$ cat src/rtl/apb_pad_ctrl_pkg.sv
// Shared constants and types for the pad-frame controller.
package apb_pad_ctrl_pkg;

  // Register offsets (bytes) and per-pad region bases
  localparam logic [9:0] OFF_CTRL   = 10'h000;
  localparam logic [9:0] OFF_STATUS = 10'h004;
  localparam logic [9:0] OFF_INFO   = 10'h008;
  localparam logic [9:0] BASE_MUX   = 10'h100;
  localparam logic [9:0] BASE_CFG   = 10'h200;
  localparam logic [9:0] BASE_ACT   = 10'h300;

  // CTRL bits
  localparam int CTRL_COMMIT = 0;
  localparam int CTRL_LOCK   = 1;

  // STATUS bits
  localparam int STAT_BUSY   = 0;
  localparam int STAT_LOCKED = 1;
  localparam int STAT_ERR    = 2;

  localparam logic [3:0] VERSION = 4'd2;

  typedef enum logic {IDLE, SETTLE} state_t;

endpackage

$ cat src/rtl/apb_pad_ctrl_seq.sv
// Commit sequencer: captures which pads change function, holds them at the
// safe config for SETTLE_CYCLES cycles, then pulses load_o.
module apb_pad_ctrl_seq
  import apb_pad_ctrl_pkg::*;
#(
  parameter int unsigned N_PADS        = 32,
  parameter int unsigned MUX_WIDTH     = 2,
  parameter int unsigned SETTLE_CYCLES = 4
)(
  input  logic                                HCLK,
  input  logic                                HRESETn,
  input  logic                                commit_i,
  input  logic [N_PADS-1:0][MUX_WIDTH-1:0]    shadow_mux,
  input  logic [N_PADS-1:0][MUX_WIDTH-1:0]    active_mux,
  output logic                                load_o,
  output logic                                busy_o,
  output logic [N_PADS-1:0]                   force_mask_o
);

  state_t            state;
  logic [7:0]        cnt;
  logic [N_PADS-1:0] chg_mask;

  // Commit FSM: IDLE -> SETTLE on commit, back to IDLE when the count expires
  always_ff @(posedge HCLK or negedge HRESETn) begin
    if (!HRESETn) begin
      state    <= IDLE;
      cnt      <= '0;
      chg_mask <= '0;
      busy_o   <= 1'b0;
    end else if (state == IDLE) begin
      if (commit_i && (SETTLE_CYCLES != 0)) begin
        state  <= SETTLE;
        cnt    <= 8'(SETTLE_CYCLES - 1);
        busy_o <= 1'b1;
        for (int i = 0; i < N_PADS; i++)
          chg_mask[i] <= (shadow_mux[i] != active_mux[i]);
      end
    end else begin
      if (cnt == 8'd0) begin
        state    <= IDLE;
        busy_o   <= 1'b0;
        chg_mask <= '0;
      end else begin
        cnt <= cnt - 8'd1;
      end
    end
  end

  // With no settle time the transfer happens on the commit edge itself
  assign load_o       = (SETTLE_CYCLES == 0) ? commit_i
                                             : ((state == SETTLE) && (cnt == 8'd0));
  assign force_mask_o = chg_mask;

endmodule

$ cat src/rtl/apb_pad_ctrl.sv
// APB slave for the pad frame: shadow mux/cfg registers, atomic commit with
// glitch-free settle, sticky lock and error reporting.
module apb_pad_ctrl
  import apb_pad_ctrl_pkg::*;
#(
  parameter int unsigned          APB_ADDR_WIDTH = 12,
  parameter int unsigned          N_PADS         = 32,
  parameter int unsigned          MUX_WIDTH      = 2,
  parameter int unsigned          CFG_WIDTH      = 6,
  parameter int unsigned          SETTLE_CYCLES  = 4,
  parameter logic [CFG_WIDTH-1:0] SAFE_CFG       = '0
)(
  input  logic                             HCLK,
  input  logic                             HRESETn,
  input  logic [APB_ADDR_WIDTH-1:0]        PADDR,
  input  logic [31:0]                      PWDATA,
  input  logic                             PWRITE,
  input  logic                             PSEL,
  input  logic                             PENABLE,
  output logic [31:0]                      PRDATA,
  output logic                             PREADY,
  output logic                             PSLVERR,
  output logic [N_PADS-1:0][MUX_WIDTH-1:0] pad_mux_o,
  output logic [N_PADS-1:0][CFG_WIDTH-1:0] pad_cfg_o,
  output logic                             busy_o
);

  logic [N_PADS-1:0][MUX_WIDTH-1:0] shadow_mux, active_mux;
  logic [N_PADS-1:0][CFG_WIDTH-1:0] shadow_cfg, active_cfg;
  logic                             locked, err_q;
  logic                             load, busy;
  logic [N_PADS-1:0]                force_mask;

  // Address decode: only PADDR[9:2] matters
  logic [9:0] off;
  logic [1:0] region;
  logic [5:0] pad_idx;
  logic       unused_bits;

  assign off         = {PADDR[9:2], 2'b00};
  assign region      = off[9:8];
  assign pad_idx     = off[7:2];
  assign unused_bits = ^{PADDR, PWDATA};

  logic access, is_ctrl, is_status, is_info, is_mux, is_cfg, is_act;
  logic in_range, addr_err, wr_err, err, wr_ok, commit;

  assign access    = PSEL & PENABLE;
  assign is_ctrl   = (off == OFF_CTRL);
  assign is_status = (off == OFF_STATUS);
  assign is_info   = (off == OFF_INFO);
  assign is_mux    = (region == BASE_MUX[9:8]);
  assign is_cfg    = (region == BASE_CFG[9:8]);
  assign is_act    = (region == BASE_ACT[9:8]);
  assign in_range  = ({1'b0, pad_idx} < 7'(N_PADS));

  assign addr_err = (region == 2'b00) ? !(is_ctrl | is_status | is_info) : !in_range;

  // Once locked only the ERR clear is allowed; while busy the shadows and
  // COMMIT are frozen so the in-flight transfer stays atomic.
  assign wr_err = PWRITE & (locked ? !is_status
                                   : (busy & (is_mux | is_cfg | (is_ctrl & PWDATA[CTRL_COMMIT]))));
  assign err    = addr_err | wr_err;
  assign wr_ok  = access & PWRITE & ~err;
  assign commit = wr_ok & is_ctrl & PWDATA[CTRL_COMMIT];

  apb_pad_ctrl_seq #(
    .N_PADS        (N_PADS),
    .MUX_WIDTH     (MUX_WIDTH),
    .SETTLE_CYCLES (SETTLE_CYCLES)
  ) u_seq (
    .HCLK         (HCLK),
    .HRESETn      (HRESETn),
    .commit_i     (commit),
    .shadow_mux   (shadow_mux),
    .active_mux   (active_mux),
    .load_o       (load),
    .busy_o       (busy),
    .force_mask_o (force_mask)
  );

  // Shadow registers take APB writes; active registers copy shadow on load
  always_ff @(posedge HCLK or negedge HRESETn) begin
    if (!HRESETn) begin
      shadow_mux <= '0;
      shadow_cfg <= '0;
      active_mux <= '0;
      active_cfg <= '0;
    end else begin
      for (int i = 0; i < N_PADS; i++) begin
        if (wr_ok && is_mux && (pad_idx == 6'(i)))
          shadow_mux[i] <= PWDATA[MUX_WIDTH-1:0];
        if (wr_ok && is_cfg && (pad_idx == 6'(i)))
          shadow_cfg[i] <= PWDATA[CFG_WIDTH-1:0];
      end
      if (load) begin
        active_mux <= shadow_mux;
        active_cfg <= shadow_cfg;
      end
    end
  end

  // Sticky lock and error flag
  always_ff @(posedge HCLK or negedge HRESETn) begin
    if (!HRESETn) begin
      locked <= 1'b0;
      err_q  <= 1'b0;
    end else begin
      if (wr_ok && is_ctrl && PWDATA[CTRL_LOCK])
        locked <= 1'b1;
      if (access && err)
        err_q <= 1'b1;
      else if (wr_ok && is_status && PWDATA[STAT_ERR])
        err_q <= 1'b0;
    end
  end

  // Per-pad read selection; an out-of-range index matches nothing
  logic [MUX_WIDTH-1:0] rd_smux, rd_amux;
  logic [CFG_WIDTH-1:0] rd_scfg, rd_acfg;

  always_comb begin
    rd_smux = '0;
    rd_amux = '0;
    rd_scfg = '0;
    rd_acfg = '0;
    for (int i = 0; i < N_PADS; i++) begin
      if (pad_idx == 6'(i)) begin
        rd_smux = shadow_mux[i];
        rd_amux = active_mux[i];
        rd_scfg = shadow_cfg[i];
        rd_acfg = active_cfg[i];
      end
    end
  end

  // Read data mux
  logic [31:0] rdata;

  always_comb begin
    rdata = '0;
    if (region == 2'b00) begin
      if (is_ctrl) begin
        rdata[CTRL_LOCK] = locked;
      end else if (is_status) begin
        rdata[STAT_BUSY]   = busy;
        rdata[STAT_LOCKED] = locked;
        rdata[STAT_ERR]    = err_q;
      end else if (is_info) begin
        rdata[7:0]   = 8'(N_PADS);
        rdata[11:8]  = 4'(MUX_WIDTH);
        rdata[15:12] = 4'(CFG_WIDTH - 1);
        rdata[19:16] = VERSION;
      end
    end else if (is_mux) begin
      rdata[MUX_WIDTH-1:0] = rd_smux;
    end else if (is_cfg) begin
      rdata[CFG_WIDTH-1:0] = rd_scfg;
    end else if (is_act) begin
      rdata[8 +: CFG_WIDTH] = rd_acfg;
      rdata[MUX_WIDTH-1:0]  = rd_amux;
    end
  end

  assign PRDATA  = (access & ~PWRITE & ~err) ? rdata : 32'h0;
  assign PSLVERR = access & err;
  assign PREADY  = 1'b1;

  // Changing pads sit at the safe config while the sequencer settles
  always_comb begin
    for (int i = 0; i < N_PADS; i++)
      pad_cfg_o[i] = force_mask[i] ? SAFE_CFG : active_cfg[i];
  end

  assign pad_mux_o = active_mux;
  assign busy_o    = busy;

endmodule

$ cat config.mk
export PLATFORM = asap7
export DESIGN_NAME = apb_pad_ctrl
export DESIGN_NICKNAME = d
export VERILOG_FILES = /design/src/rtl/apb_pad_ctrl_pkg.sv /design/src/rtl/apb_pad_ctrl_seq.sv /design/src/rtl/apb_pad_ctrl.sv
export SDC_FILE = /design/constraint.sdc
export NUM_CORES = 1
export LEC_CHECK = 0
export ABC_CLOCK_PERIOD_IN_PS = 1310
export BUFFER_PORTS_ARGS = -buffer_cell BUFx4_ASAP7_75t_R
export CAP_MARGIN = 40
export CORE_MARGIN = 1
export CORE_UTILIZATION = 40
export CORNER = WC
export CTS_BUF_LIST = BUFx2_ASAP7_75t_R
export CTS_CLUSTER_DIAMETER = 15
export DETAILED_ROUTE_END_ITERATION = 8
export PLACE_DENSITY = 0.71
export SLEW_MARGIN = 20
export SYNTH_ARGS = -nofsm -noshare
export SYNTH_HDL_FRONTEND = slang
export SYNTH_HIERARCHICAL = 1
export SYNTH_MINIMUM_KEEP_SIZE = 0
export SYNTH_SLANG_ARGS = --single-unit
$ cat constraint.sdc
# times in ps, capacitances in fF
create_clock -name HCLK -period 1310 [get_ports HCLK]
set_input_delay 131 -clock HCLK [delete_from_list [all_inputs] [get_ports HCLK]]
set_output_delay 131 -clock HCLK [all_outputs]
set_load 1 [all_outputs]
# Yosys cells after proc, flatten, opt, wreduce, memory -nomap -nowiden
# Index checks and enable logic that the tools add are counted.
word_totals:
  ff_bits: 556
  in_bits: 49
  word_cells: 502
op_classes:
  add_sub_neg: 1
  magnitude_cmp: 1
  eq_ne: 70
  mux: 195
  n_bitwise: 18
  n_reduce_logical: 83
ops:
  columns: ["cell", "count"]
  rows:
  - ["$mux W6", 102]
  - ["$mux W2", 68]
  - ["$eq A6 B5 Y1 const B", 16]
  - ["$mux W32", 3]
  - ["$logic_and A1 B1 Y1", 72]
  - ["$ne A2 B2 Y1", 32]
  - ["$eq A6 B4 Y1 const B", 8]
  - ["$mux W18", 2]
  - ["$eq A6 B3 Y1 const B", 4]
  - ["$mux W8", 3]
  - ["$mux W20", 1]
  - ["$mux W15", 1]
  - ["$eq A6 B2 Y1 const B", 2]
  - ["$mux W1", 12]
  - ["$and A1 B1 Y1", 11]
  - ["$logic_not A10 Y1", 1]
  - ["$eq A8 B1 Y1 const B", 1]
  - ["$eq A8 B2 Y1 const B", 1]
  - ["$logic_not A8 Y1", 1]
  - ["$mux W4", 2]
  - ["$sub A8 B1 Y8 const B", 1]
  - ["$eq A6 B1 Y1 const B", 1]
  - ["$logic_not A6 Y1", 1]
  - ["$lt A6 B6 Y1 const B", 1]
  - ["other kinds (10)", 21]

# Longest topological paths before layout
# Gate-level depths: netlist of the first run.
depth:
  depth_word: 38
  mapped_depth: 18
  mapped_depth_nobuf: 13

# Hierarchy
# Netlist of the first run, hierarchy kept.
by_module_without_submodules:
  columns: ["module", "instances", "cells_per_inst", "area_per_inst_um2", "seq_area_each_um2"]
  rows:
  - ["apb_pad_ctrl", 1, 3000, 412.906, 194.847]
  - ["apb_pad_ctrl_seq", 1, 252, 39.512, 15.921]

# Worst setup path before layout of the first run
# Ideal clock, no wire load.
synth_path:
  path_type: "input port to output port"
  from: "in PADDR[2]"
  to: "out PRDATA[11]"
  arrival_ps: 775.1
  t_required_ps: 1179.0
  slack_ps: 403.9
  cell_stages: 16
  path_buffers: 3
  cell_sequence: "BUFx3 -> OR2x2 -> BUFx6f -> OR4x1 -> BUFx6f -> OA222x2 -> OA211x2 -> AND3x1 -> OA222x2 -> AO21x1 -> AO21x1 -> AO221x1 -> OA211x2 -> OA222x2 -> AO221x1 -> OAI22x1"
synth_between:
  elab_chain_cells: 38
  elab_cells_between_ends: 89
  cone_classes: "1 x order compare; 33 x eq/ne; 41 x mux; 9 x bitwise; 5 x reduce/logical"
synth_lines:
  columns: ["item", "line", "text"]
  rows:
  - ["start, declared", "apb_pad_ctrl.sv:15", "input logic [APB_ADDR_WIDTH-1:0] PADDR,"]
  - ["$logic_not A6 Y1", "apb_pad_ctrl.sv:128", "if (pad_idx == 6'(i)) begin"]
  - ["$mux W6 (32 in a row)", "apb_pad_ctrl.sv:128", null]
  - ["$mux W6", "apb_pad_ctrl.sv:159", "end else if (is_act) begin"]
  - ["$mux W6", "apb_pad_ctrl.sv:157", "end else if (is_cfg) begin"]
  - ["$mux W6", "apb_pad_ctrl.sv:155", "end else if (is_mux) begin"]
  - ["$mux W6", "apb_pad_ctrl.sv:142", "if (region == 2'b00) begin"]
  - ["$mux W20 (*)", "apb_pad_ctrl.sv:165", "assign PRDATA = (access & ~PWRITE & ~err) ? rdata : 32'h0;"]
  - ["end, declared", "apb_pad_ctrl.sv:20", "output logic [31:0] PRDATA,"]
# Every way passes the cells marked *; elsewhere a longest branch is shown, timed or not.

# Worst setup path in the final report of the first run
layout_path:
  from: "in PADDR[5]"
  to: "out PRDATA[10]"
# Same word-level chain as after synthesis.

==> results.yml, run 1 <==
power:
  ir_worst_vdd_v: 0.000473
  switching_share: 0.320
  leakage_nw: 6240
  cellInternalPower_uw: 397
  power_uw: 593
  powerDensity_nw_per_um2: 1150
  p_sw_uw: 190
  combPwrFrac: 0.104
  pwr-share-clk: 0.413
  seq_power_share: 0.483
clock_network:
  path_clk_slew_ps: 37
  clock-sinks: 556
  numCtsBuffers: 100
  ctsLongestPathBuffers: 3
  htree_levels: 3
  cts_tree: "done"
  cts_root_buf: "BUFx2"
  clkLatencyLatePin_ps: 199
route:
  drtIter0Drc: 904
  viasPerCell: 7.74
  ant_nets: 0
  routed_wirelength_um: 12700
  dr.pass1.iters: 7
  vias: 34100
  routedWlPerCell_um: 2.88
  drc: 0
sta:
  setup_tns_ps: 0
  relSlewSlack: 0.165
  period_needed_ps: 1153
  fin_ws_ps: 157
  fmax_mhz: 867
  finClkSkew_ps: 23.1
  worst_pin_slew_ps: 267
  hold_violations: 0
  setup_viol: 0
  rsz0062_at_grt: "false"
  final-max-slew-violation-count: 0
  period_share: 0.880
synthesis:
  syn-instance-count: 3252
  avgSynthCellArea_um2: 0.139
  yosysWarnings: 33
  ys_types: 41
  ys_ff_latch: 556
  netlist_area_um2: 452
  synth_comb_area_leader: "compound AO/OA/AOI/OAI gates"
  synth_top_area_frac: 0.466
  synth_xor_area_frac: 0.0230
  synthSimpleGateAreaFrac: 0.198
  synthTopCellsByArea: "DFFASRHQNx1 (47%), NOR2x1 (9.1%), AO21x1 (7.4%), OA21x2 (7.0%), NAND2x1 (5.7%)"
  synth-seq-area-share: 0.466
  yosys.area_share.adder: 0
  synth_top_area_cell: "DFFASRHQNx1"
  synth_compound_area_frac: 0.230
grt:
  grt.total_usage: 0.117
  grt_remaining_overflow: 0
  grt_pass1_vias: 29200
  grt_pass1_wl_um: 18100
  grt_max_degree: 76
final_layout:
  fin_util: 0.458
  final_common_cell: "TIEHIx1"
  fin_nets: 4067
  layoutNonFillerInstCount: 4404
  drive_gt1_frac: 0.286
  area_delta_synth_final_pct: 13.8
  n_antenna_cell: 0
  layout_common_cells: "TIEHIx1 (557), DFFASRHQNx1 (556), NOR2x1 (470), AO21x1 (382), INVx1 (380)"
critical_path:
  cpMostUsedCell: "OA222x2"
  worstPathArrival_ps: 1022
  crit_slowest_cell: "OR3x1"
  start_kind: "input port"
  crit_fanout: 16
  end_kind: "primary output"
  crit_path_max_incr_delay_ps: 126
  criticalPathCategory: "input port to primary output"
  path_cells: "BUFx4 > OR4x1 > OR3x1 > OA222x2 > AO22x1 > AO21x1 > AO222x2 > OA222x2 > AO221x1 > OA211x2 > OA222x2 > AOI21x1 > OR4x1 > OA211x2 > BUFx4"
  required_ps: 1179
die:
  rows: 124
  fp.dieH_um: 35.6
  dieArea_um2: 1270
  fp.coreArea_um2: 1120
  dieWidth_um: 35.6
  io_pins: 340
  start_util: 0.402
flow_run:
  drv_cap: 0
placed_design:
  gp_congestion: 0.606
  post-place-ws_ps: 168
  hpwl_um: 9100
  place_inst: 4207
  numPortBuffers: 290
outcome:
  status: "finished clean"
min_path:
  hold_class: "input port to flip-flop"
-- critical path, delay by kind of cell --
kind            cells  cell delay [ps]
compound gates     10              526
buf+inv             2               86
simple gates        3              265
-- Yosys cell counts (all sizes together) --
library cell and instances:
DFFASRHQN 556, NOR2 470, AO21 382, INV 381
OA21 311, NAND2 295, BUF 260, AND2 101
XNOR2 65, OA211 63, AND3 50, AO221 40
OAI21 37, OA22 36, OA222 34, AO32 28
OR3 24, OR4 21, AND4 17, OR2 17
AOI21 11, OR5 9, AOI221 8, AO222 7
AOI22 6, OAI22 5, AND5 4, AO22 4
NAND3 3, OA221 2, TIEHI 2, AO211 1
OA33 1, TIELO 1
-- per-layer routing --
layer	track usage	routed length (µm)	vias up
M2	0.271	4290	19100
M4	0.0367	1780	373
M7	0	0	-
M5	0.0241	357	2
M3	0.240	6260	2943
M6	0	2	0
M1	-	-	11700
-- through the flow --
stage,hold WS (ps),area (µm²)
6_report,31.1,515
5_1_grt,1.17,515
4_1_cts,5.42,513
2_1_floorplan,79.1,477
3_3_place_gp,81.0,500
3_5_place_dp,81.9,500
-- state kept, by name (all words and copies together) (netlist names) --
register / cells
active_cfg: 192
err_q: 1
locked: 1
pad_mux_o: 64
shadow_cfg: 192
shadow_mux: 64
u_seq/busy_o: 1
u_seq/cnt: 8
u_seq/force_mask_o: 32
u_seq/state: 1
-- logic make-up after synthesis --
group	after synthesis
AO/OA/AOI/OAI	976
XOR/XNOR	65
buffers and inverters	641
other	3
flip-flops	556
AND/OR/NAND/NOR	1011
-- final cells by class --
type	instances	area, µm²
Clock buffer	160	11.7
Clock inverter	17	1.09
Fill cell	5800	610
Inverter	381	16.7
Multi-Input combinational cell	2052	204
Sequential cell	556	211
Tap cell	311	9.07
Tie cell	575	25.2
Timing Repair Buffer	352	36.0
-- path summary, 6_finish.rpt --
kind | from | end | slack, ps | cells past startpoint
setup / recovery | PADDR[5] | PRDATA[10] | 157 | 15
hold / removal | PWDATA[3] | shadow_cfg[27] | 31 | 2
setup reg to reg | u_seq/state | active_cfg[61] | 581 | 7
hold reg to reg | u_seq/force_mask_o[12] | u_seq/force_mask_o[12] | 81 | 1
max in group asynchronous | HRESETn | active_cfg[20] | 989 | 6
min in group asynchronous | HRESETn | shadow_cfg[111] | 38 | 5
-- what timing repair did --
action,in CTS,in global routing
setup buffers,0,0
hold buffers,7,5
hold endpoints to repair,69,33
-- power groups by stage --
stage,Combinational (mW),Clock [mW],Sequential (mW)
2_1_floorplan,0.0427,0,0.294
6_report,0.0615,0.245,0.286
5_1_grt,0.0643,0.261,0.286
4_1_cts,0.0597,0.245,0.286
3_5_place_dp,0.0592,0,0.295
3_3_place_gp,0.0590,0,0.295
Power figures use the tool's default switching activity.
==> run 2, diff against run 1 <==
--- a/config.mk
+++ b/config.mk
@@ -5,7 +5,7 @@
 export SDC_FILE = /design/constraint.sdc
 export NUM_CORES = 1
 export LEC_CHECK = 0
-export ABC_CLOCK_PERIOD_IN_PS = 1310
+export ABC_CLOCK_PERIOD_IN_PS = 1110
 export BUFFER_PORTS_ARGS = -buffer_cell BUFx4_ASAP7_75t_R
 export CAP_MARGIN = 40
 export CORE_MARGIN = 1
==> constraint.sdc (replaced) <==
# times in ps, capacitances in fF
create_clock -name HCLK -period 1110 [get_ports HCLK]
set_input_delay 111 -clock HCLK [delete_from_list [all_inputs] [get_ports HCLK]]
set_output_delay 111 -clock HCLK [all_outputs]
set_load 1 [all_outputs]
==> run 2 against run 1 <==
Sequential share of layout area down 0.18 points. First-iteration DRC count up 21%. Die area unchanged. Clock power up 17%. Register-to-register slack worse by 210 ps. Global-route usage up 0.13 points. Critical path type unchanged. Highest routed layer unchanged.
==> results.yml, run 2 (synthesis gave the netlist of run 1 again) <==
critical_path:
  cpMostUsedCell: "AO21x1"
  start_kind: "input port"
  required_ps: 999
  worstReg2RegStart: "u_seq/busy_o"
  end_kind: "primary output"
  path_cells: "BUFx4 > OR2x2 > BUFx2 > OR5x1 > OA221x2 > OA22x2 > OA211x2 > AO21x1 > AND3x1 > AO21x1 > AO222x2 > OR3x1 > AO21x1 > AND4x1 > AOI21x1 > BUFx4"
  crit_slowest_cell: "OR5x1"
  timing.rr.end: "shadow_cfg[81]"
  worstPathArrival_ps: 964
  cpLargestDelayFamily: "compound AO/OA/AOI/OAI gates"
  crit_fanout: 13
  crit_path_max_incr_delay_ps: 138
  crit_buf_inv: 3
  criticalPathCategory: "input port to primary output"
  reg2regPathDepth: 10
  rrSetupSlack_ps: 370
clock_network:
  cts_root_buf: "BUFx2"
  ctsLongestPathBuffers: 3
  htree_levels: 3
  clkLatencyLatePin_ps: 196
  numCtsBuffers: 101
  clock-sinks: 556
  path_clk_slew_ps: 40
  cts_tree: "done"
power:
  powerDensity_nw_per_um2: 1350
  ir_worst_vdd_v: 0.000494
  leakage_nw: 6310
final_layout:
  fin_nets: 4096
  drive_gt1_frac: 0.290
  final_common_cell: "TIEHIx1"
  top_regs: "active_cfg x192, shadow_cfg x192"
  area_delta_synth_final_pct: 14.3
  n_antenna_cell: 0
  layout_common_cells: "TIEHIx1 (557), DFFASRHQNx1 (556), NOR2x1 (470), AO21x1 (382), INVx1 (380)"
route:
  vias: 34400
  drc: 0
  viasPerCell: 7.77
  drtIter0Drc: 1091
  dr.pass1.iters: 6
  routedWlPerCell_um: 2.91
  ant_nets: 0
  routed_wirelength_um: 12900
grt:
  grt_pass1_wl_um: 18300
  grt.total_usage: 0.118
  grt_remaining_overflow: 0
  grt_max_degree: 94
  grt_pass1_vias: 29100
outcome:
  status: "finished clean"
sta:
  worst_pin_slew_ps: 255
  fin_ws_ps: 35.4
  rsz0062_at_grt: "false"
  fmax_mhz: 931
  period_needed_ps: 1075
  relSlewSlack: 0.202
  hold_violations: 0
  setup_viol: 0
  setup_tns_ps: 0
  period_share: 0.968
  finClkSkew_ps: 23.3
  final-max-slew-violation-count: 0
placed_design:
  gp_congestion: 0.603
  numPortBuffers: 290
  post-place-ws_ps: 44.5
  hpwl_um: 9300
min_path:
  hold_class: "input port to flip-flop"
  whs_endpoint: "shadow_cfg[191]"
  hp-start: "PWDATA[5]"
  hold_depth: 3
die:
  dieWidth_um: 35.6
  dieArea_um2: 1270
  start_util: 0.402
  rows: 124
  io_pins: 340
  fp.coreArea_um2: 1120
  fp.dieH_um: 35.6
flow_run:
  drv_cap: 0
==> run 2: power breakdown <==
part	leakage (nW)	internal (mW)	switching [mW]
sequential	1380	0.332	0.00400
clock	159	0.109	0.177
combinational	4780	0.0219	0.0460
total	6310	0.463	0.227
==> run 2: worst max path at each step <==
stage | to | cells after the start | slack, ps | startpoint
after floorplan | PRDATA[11] | 16 | 244 | PADDR[2]
after global placement | PRDATA[0] | 16 | 50 | PADDR[7]
after global routing | PRDATA[0] | 16 | 22 | PADDR[7]
after CTS | PRDATA[0] | 16 | 43 | PADDR[7]
final | PRDATA[0] | 16 | 35 | PADDR[7]
after detailed placement | PRDATA[0] | 16 | 45 | PADDR[7]
==> run 2: layout make-up <==
class / instances / area, µm²
Clock buffer: 151 / 11.0
Clock inverter: 22 / 1.34
Fill cell: 5817 / 608
Inverter: 381 / 16.7
Multi-Input combinational cell: 2052 / 204
Sequential cell: 556 / 211
Tap cell: 311 / 9.07
Tie cell: 575 / 25.2
Timing Repair Buffer: 380 / 38.6
==> run 2: per-stage QoR <==
step                      instances   util  hold slack [ps]  cell area (µm²)  total power, mW
after floorplan                3824      -             79.1              477            0.397
after global placement         4230  0.446             81.4              501            0.417
after detailed placement       4232  0.446             82.4              502            0.418
after CTS                      4419  0.458            0.384              515            0.693
after global routing           4428  0.460             5.88              517            0.716
final                          4428  0.460             32.8              517            0.696
==> run 2: timing repair <==
item | CTS | global route
hold endpoints to repair | 94 | 29
hold buffers | 14 | 5
setup buffers | 0 | 0
setup endpoints to repair | 0 | 0
==> run 2: routing by layer <==
metal	track usage	wire length (µm)	up-vias	part of all wire
M1	-	-	11800	-
M6	0	4	0	0.00031
M2	0.280	4370	19300	0.34
M5	0.0268	407	6	0.032
M4	0.0340	1800	380	0.14
M3	0.239	6300	2931	0.49
M7	0	0	-	0
==> run 2: worst min-delay path, delay by kind of cell <==
| family | cells | cell delay (ps) |
|---|---|---|
| buf+inv | 2 | 93 |
| compound gates | 1 | 50 |
==> run 3, diff against run 2 <==
--- a/config.mk
+++ b/config.mk
@@ -15,6 +15,7 @@
 export CTS_CLUSTER_DIAMETER = 15
 export DETAILED_ROUTE_END_ITERATION = 8
 export PLACE_DENSITY = 0.71
+export RECOVER_POWER = 25
 export SLEW_MARGIN = 20
 export SYNTH_ARGS = -nofsm -noshare
 export SYNTH_HDL_FRONTEND = slang
==> run 3 against run 2 <==
The flow now finishes with violations (slew limit). Fmax down 0.50%. Die area stayed put. Register-to-register slack got worse by 3 ps. Combinational power shrank 0.8%. Global-route usage unchanged. Setup slack lost 5.4 ps.
==> results.yml, run 3 (synthesis gave the netlist of run 1 again) <==
sta:
  rsz0062_at_grt: "false"
  finClkSkew_ps: 22.7
  worst_pin_slew_ps: 506
  final-max-slew-violation-count: 325
  relSlewSlack: -0.582
  setup_viol: 0
  period_share: 0.973
  period_needed_ps: 1080
  setup_tns_ps: 0
  fmax_mhz: 926
  hold_violations: 0
route:
  ant_nets: 0
  viasPerCell: 7.76
  vias: 34400
  routedWlPerCell_um: 2.90
  drtIter0Drc: 1147
  wl_m3_um: 6290
  dr.pass1.iters: 4
  routed_wirelength_um: 12900
  drc: 0
  wl_m2_um: 4350
  wl_m4_um: 1790
clock_network:
  cts_hold_buf: 14
  htree_levels: 3
  clock-sinks: 556
  clkLatencyLatePin_ps: 195
  ctsLongestPathBuffers: 3
  cts_setup_buffers: 0
  cts_root_buf: "BUFx2"
  numCtsBuffers: 101
  path_clk_slew_ps: 39
  cts_tree: "done"
final_layout:
  final_common_cell: "TIEHIx1"
  area_delta_synth_final_pct: 14.1
  layoutNonFillerInstCount: 4428
  fin_nets: 4096
  n_antenna_cell: 0
  layout_common_cells: "TIEHIx1 (557), DFFASRHQNx1 (556), NOR2x1 (470), AO21x1 (382), INVx1 (380)"
  top_regs: "active_cfg x192, shadow_cfg x192"
  drive_gt1_frac: 0.290
min_path:
  hold_class: "input port to flip-flop"
  hold_depth: 3
  hp-start: "PWDATA[5]"
critical_path:
  worstReg2RegStart: "u_seq/busy_o"
  start_kind: "input port"
  criticalPathCategory: "input port to primary output"
  required_ps: 999
  reg2regPathDepth: 10
  crit_fanout: 13
  crit_start: "PADDR[7]"
  end_kind: "primary output"
  worstPathArrival_ps: 969
grt:
  grt_pass1_wl_um: 18300
  grt_max_degree: 94
  grt.total_usage: 0.118
  grt_pass1_vias: 29100
  grt_remaining_overflow: 0
die:
  fp.dieH_um: 35.6
  fp.coreArea_um2: 1120
  dieArea_um2: 1270
  io_pins: 340
  dieWidth_um: 35.6
  start_util: 0.402
  rows: 124
placed_design:
  numPortBuffers: 290
  gp_congestion: 0.603
  hpwl_um: 9300
  place_inst: 4232
outcome:
  violations: "slew limit"
  status: "complete, but fails checks"
power:
  powerDensity_nw_per_um2: 1350
  ir_worst_vdd_v: 0.000488
  leakage_nw: 6300
flow_run:
  drv_cap: 0
-- run 3: cell types whose count changed in the layout (fill, tap and decap cells not counted) --
cell     previous run  this run
BUFx16f             6         5
BUFx12              1         0
BUFx8               1         0
BUFx5               7         2
BUFx3               8         7
BUFx2             215       224
-- run 3: final timing paths --
kind	endpoint	slack, ps
setup / recovery	PRDATA[0]	30
hold / removal	shadow_cfg[191]	34
setup reg to reg	shadow_cfg[81]	367
hold reg to reg	u_seq/force_mask_o[22]	81
max in group asynchronous	shadow_cfg[75]	631
min in group asynchronous	shadow_cfg[105]	58
-- run 3: area by class of cell --
class | count | area, µm²
Fill cell | 5821 | 608
Tie cell | 575 | 25.2
Clock inverter | 22 | 1.34
Timing Repair Buffer | 380 | 37.8
Clock buffer | 151 | 11.0
Sequential cell | 556 | 211
Tap cell | 311 | 9.07
Inverter | 381 | 16.7
Multi-Input combinational cell | 2052 | 204
-- run 3: metal layers --
layer,GRT usage,part of all wire,up-vias
M7,0,0,-
M3,0.239,0.49,2904
M2,0.280,0.34,19300
M5,0.0268,0.032,8
M1,-,-,11800
M6,0,0.00093,0
M4,0.0340,0.14,402
-- run 3: worst max-delay path: stages --
cell     delay, ps
BUFx4           45
OR2x2           51
BUFx2           49
OR5x1          138
OA221x2         88
OA22x2          40
OA211x2         62
AO21x1          39
AND3x1          30
AO21x1          37
AO222x2         66
OR3x1           53
AO21x1          44
AND4x1          34
AOI21x1         26
BUFx4           49
-- run 3: power breakdown --
part           total (mW)  leakage [nW]  switching [mW]  internal [mW]
logic              0.0720          4760          0.0460         0.0212
clock network       0.285           159           0.176          0.109
registers           0.338          1380         0.00399          0.333
-- run 3: metrics by stage --
step,power [mW],setup slack [ps],area [µm²],utilization,hold slack (ps)
6_report,0.695,30.0,516,0.459,33.8
5_1_grt,0.716,21.9,516,0.459,5.88
4_1_cts,0.693,43.2,515,0.458,0.384
3_5_place_dp,0.418,44.5,502,0.446,82.4
3_3_place_gp,0.417,49.8,501,0.446,81.4
2_1_floorplan,0.397,244,477,-,79.1
